==> config.mk <==
export PLATFORM = asap7
export DESIGN_NAME = ex_mem_latch
export DESIGN_NICKNAME = d
export VERILOG_FILES = /design/src/rtl/cpu_types_pkg.sv /design/src/rtl/ex_mem_latch.sv
export SDC_FILE = /design/constraint.sdc
export NUM_CORES = 1
export LEC_CHECK = 0
export BUFFER_PORTS_ARGS = -buffer_cell BUFx2_ASAP7_75t_R
export CAP_MARGIN = 20
export CORE_MARGIN = 1
export CORE_UTILIZATION = 30
export CORNER = TC
export DETAILED_ROUTE_END_ITERATION = 10
export HOLD_SLACK_MARGIN = 12.0
export PLACE_DENSITY = 0.64
export SKIP_LAST_GASP = 1
export SYNTH_ARGS = -nofsm -noshare
export SYNTH_HDL_FRONTEND = slang
export SYNTH_SLANG_ARGS = --single-unit
==> constraint.sdc <==
# times in ps, capacitances in fF
create_clock -name CLK -period 232 [get_ports CLK]
set_clock_uncertainty 5 [all_clocks]
set_input_delay 23.2 -clock CLK [delete_from_list [all_inputs] [get_ports CLK]]
set_output_delay 23.2 -clock CLK [all_outputs]
set_load 5 [all_outputs]
==> src/rtl/cpu_types_pkg.sv <==
// Shared CPU types: word/register widths and the EX/MEM bundle.
// Used by the EX/MEM latch, the MEM/WB latch and the hazard unit.
package cpu_types_pkg;

   localparam int WORD_W = 32;
   localparam int REG_W  = 5;

   typedef logic [WORD_W-1:0] word_t;
   typedef logic [REG_W-1:0]  regbits_t;

   typedef struct packed {
      logic     valid;
      word_t    alu_out;
      logic     zero;
      logic     negative;
      logic     overflow;
      word_t    store_data;
      regbits_t wsel;
      logic     regwen;
      logic     dren;
      logic     dwen;
      logic     memtoreg;
      logic     halt;
      word_t    npc;
   } exmem_t;

   // Turn a slot into a bubble: control off, data fields kept.
   function automatic exmem_t exmem_kill(input exmem_t x);
      exmem_t y;
      y          = x;
      y.valid    = 1'b0;
      y.regwen   = 1'b0;
      y.dren     = 1'b0;
      y.dwen     = 1'b0;
      y.memtoreg = 1'b0;
      y.halt     = 1'b0;
      return y;
   endfunction

endpackage

==> src/rtl/ex_mem_latch.sv <==
// EX/MEM pipeline register with data-request drop and sticky halt.
// Optional perf counters: define EX_MEM_PERF_EN.
module ex_mem_latch
   import cpu_types_pkg::*;
(
   input  logic     CLK,
   input  logic     nRST,
   input  logic     en,
   input  logic     flush,
   input  logic     dhit,
   input  logic     ex_valid,
   input  word_t    ex_alu_out,
   input  logic     ex_zero,
   input  logic     ex_negative,
   input  logic     ex_overflow,
   input  word_t    ex_store_data,
   input  regbits_t ex_wsel,
   input  logic     ex_regwen,
   input  logic     ex_dren,
   input  logic     ex_dwen,
   input  logic     ex_memtoreg,
   input  logic     ex_halt,
   input  word_t    ex_npc,
   output logic     mem_valid,
   output word_t    mem_alu_out,
   output logic     mem_zero,
   output logic     mem_negative,
   output logic     mem_overflow,
   output word_t    mem_store_data,
   output regbits_t mem_wsel,
   output logic     mem_regwen,
   output logic     mem_dren,
   output logic     mem_dwen,
   output logic     mem_memtoreg,
   output logic     mem_halt,
   output word_t    mem_npc
`ifdef EX_MEM_PERF_EN
   ,
   output word_t    bubble_count,
   output word_t    stall_count
`endif
);

   exmem_t r;
   exmem_t ex_in;

   // Gather EX fields; an empty slot carries no control.
   always_comb begin
      ex_in            = '0;
      ex_in.valid      = ex_valid;
      ex_in.alu_out    = ex_alu_out;
      ex_in.zero       = ex_zero;
      ex_in.negative   = ex_negative;
      ex_in.overflow   = ex_overflow;
      ex_in.store_data = ex_store_data;
      ex_in.wsel       = ex_wsel;
      ex_in.regwen     = ex_regwen & ex_valid;
      ex_in.dren       = ex_dren & ex_valid;
      ex_in.dwen       = ex_dwen & ex_valid;
      ex_in.memtoreg   = ex_memtoreg & ex_valid;
      ex_in.halt       = ex_halt & ex_valid;
      ex_in.npc        = ex_npc;
   end

   // Halt freezes; flush beats capture; a hit drops a stalled request.
   always_ff @(posedge CLK or negedge nRST) begin
      if (!nRST) begin
         r <= '0;
      end else if (!r.halt) begin
         if (flush) begin
            r <= exmem_kill(r);
         end else if (en) begin
            r <= ex_in;
         end else if (dhit) begin
            r.dren <= 1'b0;
            r.dwen <= 1'b0;
         end
      end
   end

   assign mem_valid      = r.valid;
   assign mem_alu_out    = r.alu_out;
   assign mem_zero       = r.zero;
   assign mem_negative   = r.negative;
   assign mem_overflow   = r.overflow;
   assign mem_store_data = r.store_data;
   assign mem_wsel       = r.wsel;
   assign mem_regwen     = r.regwen;
   assign mem_dren       = r.dren;
   assign mem_dwen       = r.dwen;
   assign mem_memtoreg   = r.memtoreg;
   assign mem_halt       = r.halt;
   assign mem_npc        = r.npc;

`ifdef EX_MEM_PERF_EN
   logic bubble_evt;
   logic stall_evt;

   assign bubble_evt = !r.halt & (flush | (en & !ex_valid));
   assign stall_evt  = !r.halt & !en & !flush;

   // Count bubbles loaded and stalled edges until halt.
   always_ff @(posedge CLK or negedge nRST) begin
      if (!nRST) begin
         bubble_count <= '0;
         stall_count  <= '0;
      end else begin
         if (bubble_evt) bubble_count <= bubble_count + 32'd1;
         if (stall_evt)  stall_count  <= stall_count + 32'd1;
      end
   end
`endif

endmodule

# Yosys cells after proc, flatten, opt, wreduce, memory -nomap -nowiden
# Cells that the tools add are included.
dict set report classes {
  eq_ne 0
  add_sub_neg 0
  n_reduce_logical 5
  mux 6
  shifts 0
  mul 0
  bitwise 7
  div_mod_pow 0
  magnitude_cmp 0
}
# op count
set ops {}
lappend ops {{110-bit 2-to-1 mux} 1}
lappend ops {{74-bit 2-to-1 mux} 1}
lappend ops {{34-bit 2-to-1 mux} 1}
lappend ops {{33-bit 2-to-1 mux} 1}
lappend ops {{1-bit bitwise AND} 5}
lappend ops {{2-bit 2-to-1 mux} 2}
lappend ops {{2-bit AND reduction} 2}
lappend ops {{3-bit AND reduction} 1}
lappend ops {{3-bit nonzero test} 1}
lappend ops {{1-bit inverter} 2}
lappend ops {{2-bit nonzero test} 1}
dict set report totals {
  ram_bits 0
  latchBits 0
  mem_bits_ro 0
  mem_count 0
  wordCells 31
  output_inout_bits 110
  register_bits 110
}

# Logic depth before layout (Yosys ltp)
# Gate-level depths: netlist (run 1).
dict set report logic_depth {
  ltp_word 4
  mapped_depth 5
  mapped_depth_nobuf 3
}

# Worst setup path after synthesis (run 1)
# OpenSTA, ideal clock, no wires.
dict set report synth_timing {
  kind {reg2reg}
  startpoint {register r (netlist bit mem_halt)}
  endpoint {register r (netlist bit mem_alu_out[10])}
  path_slack_ps 2.3
  required_ps 208.0
  path_buffers 2
  stages_incl_launch_ff 6
  setup_ps 19.0
  arrival_ps 205.7
  cell_sequence {DFFASRHQNx1 -> NAND2x2 -> BUFx4f -> BUFx3 -> OR3x1 -> OA21x2}
}
dict set report synth_between {
  elab_chain_len 2
}
# element line
set synth_rtl {}
lappend synth_rtl {{start, declared} ex_mem_latch.sv:44} ;# exmem_t r;
lappend synth_rtl {{start signal, assigned} ex_mem_latch.sv:71} ;# r <= exmem_kill(r);
lappend synth_rtl {{start signal, assigned} ex_mem_latch.sv:73} ;# r <= ex_in;
lappend synth_rtl {{1-bit inverter (no source line)} --}
lappend synth_rtl {{3-bit AND reduction (no source line)} --}
# Every way passes these cells.
# A chain may end at the register's enable or synchronous reset.

# Worst setup path after layout (run 1)
dict set report layout_timing {
  startpoint {register r (netlist bit mem_halt)}
  endpoint {register r (netlist bit mem_store_data[23])}
}
# Same word-level chain as after synthesis.

==> flow_summary_export.csv, run 1 <==
group,metric,value,unit
status,status,"complete, no violations",
sta,timing.hold.ws,17.7,ps
logic_synthesis,synthXorXnorAreaFrac,0,%
logic_synthesis,synth_top_cells_by_area,"DFFASRHQNx1 (59%), OA21x2 (15%), OR3x1 (13%)",
layout,fin_nets,1156,
cts,cts_buffers,9,
logic_synthesis,synth_top_area_share,59.0,%
sta,fin_crit_sh,98.3,%
routing,ant_nets,0,
placed_design,placed_area,94.0,um^2
setup_path,arrival,272,ps
routing,firstDrtPassIters,4,
min_path,worstHoldPathType,"in -> async",
logic_synthesis,synth_compound_area_share,16.1,%
logic_synthesis,synth.largest_area_cell,"DFFASRHQNx1",
cts,clk_path_buf_depth,2,
layout,filler_cell_count,1114,
logic_synthesis,yosys_register_bits,110,
cts,clock-sinks,110,
logic_synthesis,synth_area_per_cell,0.148,um^2
sta,setup_viol,0,
floorplan,rows,56,
setup_path,path_class,"reg -> reg",
placed_design,place_congestion,0.536,
pwr,switching_share,40.4,%
floorplan,die_w,17.4,um
layout,n_antenna_cell,0,
logic_synthesis,synthSimpleGateAreaFrac,13.9,%
pwr,clkPwrFrac,10.4,%
floorplan,die_y,17.4,um
setup_path,worstPathRequired,276,ps
layout,fin_area,113,um^2
sta,min_period,228,ps
pwr,power_leakage,84.0,nW
grt,grt_pass1_vias,6183,
cts,htreeDepth,3,
floorplan,core_area,231,um^2
routing,wl,2.04,mm
floorplan,start_util,30.6,%
sta,grt_setup_unrepaired,"true",
pwr,combPwrFrac,51.7,%
pwr,powerDensity,23400,nW/um^2
placed_design,hpwlAfterDp,1.31,mm
logic_synthesis,ys_types,17,
pwr,ir_worst_vdd,6.83,mV
routing,vias,6809,
setup_path,start_kind,"flip-flop",
logic_synthesis,synthArstFlopShare,100,%
routing,drtIter0Drc,136,
sta,slew_viol_final,0,
setup_path,crit_fanout,39,
pwr,net-switching-power,1.07,mW
routing,drc,0,
floorplan,die_area,301,um^2
grt,grt_max_degree,46,
cts,clkSlewWorstSetupHoldPaths,32,ps
routing,wl_m3,935,um
sta,max_slew_margin,58.3,%
sta,hold_viol_final,0,
setup_path,crit_path_end_kind,"flip-flop",
logic_synthesis,synth_comb_area_leader,"compound AO/OA/AOI/OAI gates",
grt,grt_use_total,7.94,%
sta,tightestPinTransition,133,ps
pwr,seqPwrFrac,37.9,%
run,drv_cap,0,
routing,m2_length,752,um
grt,grt_pass1_wl,3.10,mm
floorplan,ioPinCount,225,
pwr,internal-power,1.58,mW
routing,dr_wl_m4,259,um
grt,grt-ovfl-total,0,
layout,drive_gt1_share,57.9,%
logic_synthesis,yosys.area_share.adder,0,%
cts,cts_tree,"built",
cts,cts-root-buf,"BUFx4",
placed_design,io_buffers,224,
routing,wl_per_cell,1.76,um
logic_synthesis,synthFlopType,"DFFASRHQNx1",
logic_synthesis,syn_inst,477,
routing,vias_per_cell,5.88,
logic_synthesis,yosysWarnings,1,
sta,fmax,4.39,GHz
layout,area_growth,59.8,%
cts,clk_latency,66,ps
logic_synthesis,synth_area,70.7,um^2
logic_synthesis,synth-seq-area-share,59.0,%
[path summary, 6_finish.rpt]
path,startpoint,endpoint,slack (ps),cells past startpoint
max,mem_halt,mem_store_data[23],4,5
min,nRST,mem_store_data[2],18,5
max reg2reg,mem_halt,mem_store_data[23],4,5
min reg2reg,mem_npc[29],mem_npc[29],65,2
max in group asynchronous,nRST,mem_npc[18],143,5
min in group CLK,ex_memtoreg,mem_memtoreg,19,5
[kinds of logic (layout without fill, tap and decap cells)]
kind of cell    Yosys count  count (layout)
compound gates          110             110
buf+inv                 145             605
flops                   110             110
other cells               1             110
simple gates            111             111
[per-stage QoR]
step / power, mW / TNS [ps] / worst slack (ps) / instances / utilization (%)
after floorplan: 1.92 / 0 / 2.33 / 586 / -
after global placement: 2.31 / 0 / 19.0 / 903 / 40.7
after detailed placement: 2.32 / 0 / 17.1 / 903 / 40.7
after CTS: 2.64 / 0 / 2.18 / 1106 / 47.2
after global routing: 2.73 / -16.6 / -2.60 / 1158 / 48.9
final: 2.65 / 0 / 4.03 / 1158 / 48.9
[metal layers]
layer / share of wire, % / track usage, % / up-vias
M7: 0 / 0 / -
M6: 0 / 0 / 0
M5: 4.4 / 2.51 / 0
M4: 13 / 4.03 / 115
M3: 46 / 14.9 / 549
M2: 37 / 17.8 / 3616
M1: - / - / 2529
[final cells by class]
class	instances	area (um^2)	area share (%)
Multi-Input combinational cell	221	21.3	18.8
Inverter	111	4.87	4.31
Clock inverter	5	0.423	0.374
Sequential cell	110	41.7	36.9
Tap cell	112	3.27	2.89
Timing Repair Buffer	478	35.6	31.5
Tie cell	110	4.81	4.26
Clock buffer	11	1.06	0.942
[cell usage after synthesis, types with 2 or more instances]
cell and count:
AND4x1 2, AO22x2 4, BUFx2 18, BUFx3 12
BUFx4f 4, DFFASRHQNx1 110, INVx1 110, OA21x2 104
OR3x1 105
[flip-flops by register name, summed over array words and instances (netlist names)]
register        cells
mem_store_data     32
mem_zero            1
mem_wsel            5
mem_alu_out        32
mem_negative        1
mem_regwen          1
mem_halt            1
mem_valid           1
mem_overflow        1
mem_dwen            1
mem_memtoreg        1
mem_npc            32
mem_dren            1
[cells in the final DEF (no fill, tap or decap)]
master | netlist | final
INVx1 | 110 | 110
OR2x2 | 1 | 1
BUFx10 | 0 | 1
AND4x1 | 2 | 2
DFFASRHQNx1 | 110 | 110
BUFx6f | 0 | 6
INVx2 | 1 | 1
TIEHIx1 | 1 | 110
INVx4 | 0 | 2
INVx3 | 0 | 2
OAI21x1 | 1 | 1
NAND2x2 | 1 | 1
BUFx2 | 18 | 459
NOR2x2 | 1 | 1
OR3x1 | 105 | 105
BUFx3 | 12 | 14
NAND2x1 | 1 | 1
AO22x2 | 4 | 4
INVx5 | 0 | 1
AO21x1 | 1 | 1
BUFx4 | 0 | 9
OA21x2 | 104 | 104
[worst max-delay path, stage by stage (launching register included)]
cell	delay [ps]
DFFASRHQNx1	65
BUFx3	25
NAND2x2	20
BUFx10	33
OR3x1	26
OA21x2	22
[repair_timing]
action | 4_1_cts | 5_1_grt
setup buffers | 1 | 2
gates resized for setup | 1 | 1
hold endpoints to repair | 140 | 35
hold buffers | 186 | 50
endpoints found under the setup margin | 1 | 34
pin swaps | 0 | 0
[power groups by stage]
stage	registers, mW	logic [mW]	clock network, mW
2_1_floorplan	1.01	0.903	0
3_3_place_gp	1.02	1.29	0
3_5_place_dp	1.02	1.29	0
4_1_cts	1.00	1.35	0.284
5_1_grt	1.01	1.42	0.298
6_report	1.00	1.37	0.275
Power figures use the tool's default switching activity.
==> run 2: changes to the inputs <==
--- a/config.mk
+++ b/config.mk
@@ -8,12 +8,13 @@
 export BUFFER_PORTS_ARGS = -buffer_cell BUFx2_ASAP7_75t_R
 export CAP_MARGIN = 20
 export CORE_MARGIN = 1
-export CORE_UTILIZATION = 30
+export CORE_UTILIZATION = 45
 export CORNER = TC
 export DETAILED_ROUTE_END_ITERATION = 10
 export HOLD_SLACK_MARGIN = 12.0
-export PLACE_DENSITY = 0.64
+export PLACE_DENSITY = 0.78
 export SKIP_LAST_GASP = 1
 export SYNTH_ARGS = -nofsm -noshare
 export SYNTH_HDL_FRONTEND = slang
 export SYNTH_SLANG_ARGS = --single-unit
+export TNS_END_PERCENT = 100
==> flow_summary_export.csv, run 2 (synthesis results as in run 1) <==
group,metric,value,unit
status,violations,"setup timing",
sta,setup_viol,12,
layout,n_antenna_cell,0,
grt,grt_pass1_wl,3.16,mm
cts,clock-sinks,110,
setup_path,path_class,"reg -> reg",
sta,grt_setup_unrepaired,"true",
cts,clk_latency,65,ps
sta,min_period,234,ps
pwr,internal-power,1.61,mW
sta,fmax,4.27,GHz
layout,area_growth,60.2,%
pwr,powerDensity,23800,nW/um^2
setup_path,crit_fanout,29,
setup_path,cp-startpoint,"mem_halt",
setup_path,path_cells,"BUFx3 > NAND2x2 > NOR2x2 > BUFx10 > OA21x2",
floorplan,start_util,45.6,%
routing,drc,0,
sta,max_slew_margin,52.4,%
pwr,switching_share,40.3,%
layout,final_cell_mix,"BUFx2 (456), DFFASRHQNx1 (110), TIEHIx1 (110), INVx1 (109), OR3x1 (105)",
setup_path,start_kind,"flip-flop",
floorplan,die_area,211,um^2
pwr,combPwrFrac,51.8,%
pwr,power_leakage,87.5,nW
routing,wl,2.25,mm
pwr,ir_worst_vdd,7.66,mV
routing,firstDrtPassIters,4,
min_path,min_from,"flush",
cts,cts_buffers,9,
floorplan,rows,46,
cts,cts_tree,"built",
cts,htreeDepth,3,
setup_path,timing.rr.start,"mem_halt",
layout,final_common_cell,"BUFx2",
pwr,clkPwrFrac,10.8,%
setup_path,crit_path_end_kind,"flip-flop",
sta,setup_tns,-9.16,ps
routing,drtIter0Drc,189,
layout,fin_area,113,um^2
floorplan,die_w,14.5,um
setup_path,critPathSlowestCell,"DFFASRHQNx1",
setup_path,arrival,291,ps
sta,tightestPinTransition,152,ps
layout,drive_gt1_share,57.9,%
floorplan,core_area,155,um^2
cts,cts-root-buf,"BUFx4",
setup_path,critical_path_buf_inv_count,2,
routing,vias,7135,
setup_path,cp_top_family,"flip-flops",
pwr,seqPwrFrac,37.4,%
grt,grt_use_total,11.7,%
run,drv_cap,0,
floorplan,ioPinCount,225,
grt,grt-ovfl-total,0,
status,status,"complete, but fails checks",
sta,fin_crit_sh,101,%
cts,clkSlewWorstSetupHoldPaths,29,ps
grt,grt_pass1_vias,6384,
routing,wl_per_cell,1.98,um
cts,clk_path_buf_depth,2,
routing,vias_per_cell,6.29,
floorplan,die_y,14.5,um
setup_path,crit_path_max_incr_delay,64,ps
placed_design,placed_area,93.3,um^2
pwr,net-switching-power,1.09,mW
grt,grt_max_degree,105,
sta,slew_viol_final,0,
sta,setup_ws,-2.30,ps
routing,ant_nets,0,
placed_design,io_buffers,224,
placed_design,hpwlAfterDp,1.28,mm
layout,fin_nets,1153,
placed_design,place_congestion,0.599,
setup_path,worstPathRequired,289,ps
min_path,worstHoldPathType,"in -> reg",
sta,hold_viol_final,0,
layout,final_util,73.1,%
[run 2: power by group through the flow]
stage / combinational, mW / sequential, mW / clock (mW)
global placement: 1.28 / 1.02 / 0
CTS: 1.35 / 1.00 / 0.295
finish: 1.39 / 1.01 / 0.292
detailed placement: 1.29 / 1.02 / 0
global route: 1.44 / 1.02 / 0.309
floorplan: 0.903 / 1.01 / 0
[run 2: repair_timing]
item,CTS,global route
gates resized for setup,0,5
pin swaps,0,11
endpoints found under the hold margin,139,27
setup buffers,1,3
hold buffers,181,52
endpoints found under the setup margin,1,82
gates cloned,0,3
[run 2: layout make-up]
class,instances,area (um^2)
Fill cell,589,41.7
Multi-Input combinational cell,221,21.3
Clock inverter,2,0.175
Inverter,111,4.88
Tie cell,110,4.81
Tap cell,92,2.68
Clock buffer,13,1.47
Timing Repair Buffer,475,36.3
Sequential cell,110,41.7
[run 2: final timing paths]
kind                            cells after the start  slack, ps              end
worst min register to register                      2         66  mem_alu_out[13]
worst max register to register                      5         -2  mem_alu_out[10]
worst max-delay path                                5         -2  mem_alu_out[10]
max in group asynchronous                           5        141       mem_npc[2]
min in group asynchronous                           5         21  mem_alu_out[21]
worst min-delay path                                4         19  mem_alu_out[13]
[run 2: worst min-delay path, cell delays in order]
cell	delay (ps)
BUFx2	14
BUFx3	22
NOR2x2	20
OA21x2	28
[run 2: per-stage QoR]
step	cells	hold WS [ps]	power [mW]	setup WS, ps
6_report	1134	18.9	2.69	-2.30
5_1_grt	1134	18.0	2.76	-7.03
4_1_cts	1076	-9.23	2.65	3.52
3_5_place_dp	879	34.1	2.32	15.0
3_3_place_gp	879	33.8	2.30	20.2
2_1_floorplan	586	-2.96	1.92	2.33
[run 2: layer usage]
| layer | routed length (um) | GRT usage, % |
|---|---|---|
| M2 | 670 | 25.6 |
| M3 | 1110 | 23.3 |
| M4 | 365 | 4.60 |
| M5 | 109 | 3.78 |
| M6 | 0 | 0 |
| M7 | 0 | 0 |
==> run 3: changes to the inputs <==
--- a/config.mk
+++ b/config.mk
@@ -10,6 +10,7 @@
 export CORE_MARGIN = 1
 export CORE_UTILIZATION = 45
 export CORNER = TC
+export CTS_BUF_LIST = BUFx4_ASAP7_75t_R
 export DETAILED_ROUTE_END_ITERATION = 10
 export HOLD_SLACK_MARGIN = 12.0
 export PLACE_DENSITY = 0.78
==> flow_summary_export.csv, run 3 (synthesis results as in run 1) <==
group,metric,value,unit
status,status,"complete, but fails checks",
status,violations,"setup timing",
sta,setup_viol,13,
layout,final_util,72.9,%
routing,wl_per_cell,1.92,um
pwr,powerDensity,23600,nW/um^2
routing,vias_per_cell,6.16,
pwr,ir_worst_vdd,6.63,mV
floorplan,die_w,14.5,um
layout,final_common_cell,"BUFx2",
pwr,combPwrFrac,52.3,%
floorplan,rows,46,
setup_path,arrival,278,ps
cts,cts-root-buf,"BUFx4",
placed_design,pre_cts_ws,15.0,ps
cts,clk_path_buf_depth,2,
layout,final_cell_mix,"BUFx2 (454), INVx1 (110), DFFASRHQNx1 (110), TIEHIx1 (110), OR3x1 (105)",
pwr,net-switching-power,1.08,mW
grt,grt-ovfl-total,0,
routing,ant_nets,0,
layout,fin_nets,1153,
floorplan,core_area,155,um^2
grt,grt_max_degree,105,
routing,drc,0,
cts,clk_latency,65,ps
sta,setup_tns,-10.7,ps
floorplan,ioPinCount,225,
floorplan,die_y,14.5,um
placed_design,place_congestion,0.599,
layout,area.sequential,41.7,um^2
floorplan,die_area,211,um^2
setup_path,crit_path_max_incr_delay,64,ps
sta,timing.hold.ws,19.1,ps
layout,fin_area,113,um^2
routing,wl,2.18,mm
placed_design,hpwlAfterDp,1.28,mm
routing,drtIter0Drc,196,
layout,n_antenna_cell,0,
layout,area_growth,59.7,%
setup_path,critPathSlowestCell,"DFFASRHQNx1",
floorplan,start_util,45.6,%
min_path,worstHoldPathType,"in -> async",
pwr,power,2.66,mW
routing,vias,6988,
sta,min_period,233,ps
pwr,power_leakage,86.6,nW
cts,clock-sinks,110,
setup_path,crit_path_end_kind,"flip-flop",
run,drv_cap,0,
setup_path,crit_fanout,26,
cts,cts_tree,"built",
sta,slew_viol_final,0,
placed_design,placed_area,93.3,um^2
layout,drive_gt1_share,57.8,%
cts,clkSlewWorstSetupHoldPaths,30,ps
pwr,internal-power,1.58,mW
sta,hold_viol_final,0,
pwr,seqPwrFrac,37.8,%
setup_path,worstPathRequired,277,ps
setup_path,r2r_slack,-1,ps
pwr,switching_share,40.7,%
layout,filler_cell_count,589,
grt,grt_use_total,11.6,%
placed_design,io_buffers,224,
cts,htreeDepth,3,
cts,cts_buffers,9,
layout,fin_cells,1134,
sta,grt_setup_unrepaired,"true",
sta,fmax,4.29,GHz
placed_design,dp_cells,879,
setup_path,crit_top_cell,"BUFx3",
grt,grt_pass1_vias,6342,
setup_path,path_cells,"BUFx3 > NAND2x2 > BUFx3 > BUFx16f > OR3x1 > OA21x2",
setup_path,start_kind,"flip-flop",
layout,multi_input_area,21.3,um^2
routing,firstDrtPassIters,4,
sta,max_slew_margin,53.8,%
sta,setup_ws,-1.22,ps
sta,tightestPinTransition,148,ps
pwr,clkPwrFrac,9.9,%
sta,fin_crit_sh,101,%
setup_path,path_class,"reg -> reg",
grt,grt_pass1_wl,3.16,mm
-- run 3: changes by cell type in the layout (fill, tap and decap cells not counted) --
| cell | previous run | this run |
|---|---|---|
| BUFx3 | 11 | 13 |
| BUFx4 | 9 | 11 |
| BUFx10 | 4 | 2 |
| INVx1 | 109 | 110 |
| INVx2 | 2 | 3 |
| BUFx2 | 456 | 454 |
| BUFx6f | 5 | 3 |
-- run 3: timing repair --
action	4_1_cts	5_1_grt
endpoints found under the hold margin	139	27
gates resized for setup	0	3
setup buffers	1	4
setup endpoints to repair	1	79
pin swaps	0	6
hold buffers	181	52
cloned	0	2
-- run 3: worst max-delay path: cells and delay by family (launching register included) --
family / cells / cell delay, ps
buffers and inverters: 3 / 77
DFF: 1 / 64
and+or+nand+nor: 2 / 43
AOI/OAI and AO/OA: 1 / 22
-- run 3: final cells by class --
class | count | share of cell area (%)
inverters | 111 | 4.31
clock inverters | 4 | 0.258
multi-input cells | 221 | 18.8
tie cells | 110 | 4.26
repair buffers | 475 | 32.0
well taps | 92 | 2.38
clock buffers | 11 | 0.994
flip-flops and latches | 110 | 36.9
-- run 3: path summary, 6_finish.rpt --
kind | start | endpoint | depth (start not counted)
min in group CLK | flush | mem_alu_out[13] | 4
hold reg to reg | mem_npc[20] | mem_npc[20] | 2
setup reg to reg | mem_halt | mem_overflow | 6
setup / recovery | mem_halt | mem_overflow | 6
hold / removal | nRST | mem_store_data[28] | 5
max in group asynchronous | nRST | mem_npc[4] | 5
-- run 3: layer usage --
layer | vias up | routed length, um | GRT usage (%) | share of wire (%)
M5 | 0 | 90 | 3.58 | 4.1
M6 | 0 | 0 | 0 | 0
M4 | 124 | 332 | 4.51 | 15
M1 | 2522 | - | - | -
M3 | 729 | 1070 | 23.2 | 49
M2 | 3613 | 681 | 25.7 | 31
M7 | - | 0 | 0 | 0
-- run 3: power groups by stage --
stage / sequential [mW] / clock (mW) / combinational [mW]
final: 1.01 / 0.264 / 1.39
after global routing: 1.02 / 0.282 / 1.43
after CTS: 1.00 / 0.268 / 1.35
after detailed placement: 1.02 / 0 / 1.29
after global placement: 1.02 / 0 / 1.28
after floorplan: 1.01 / 0 / 0.903
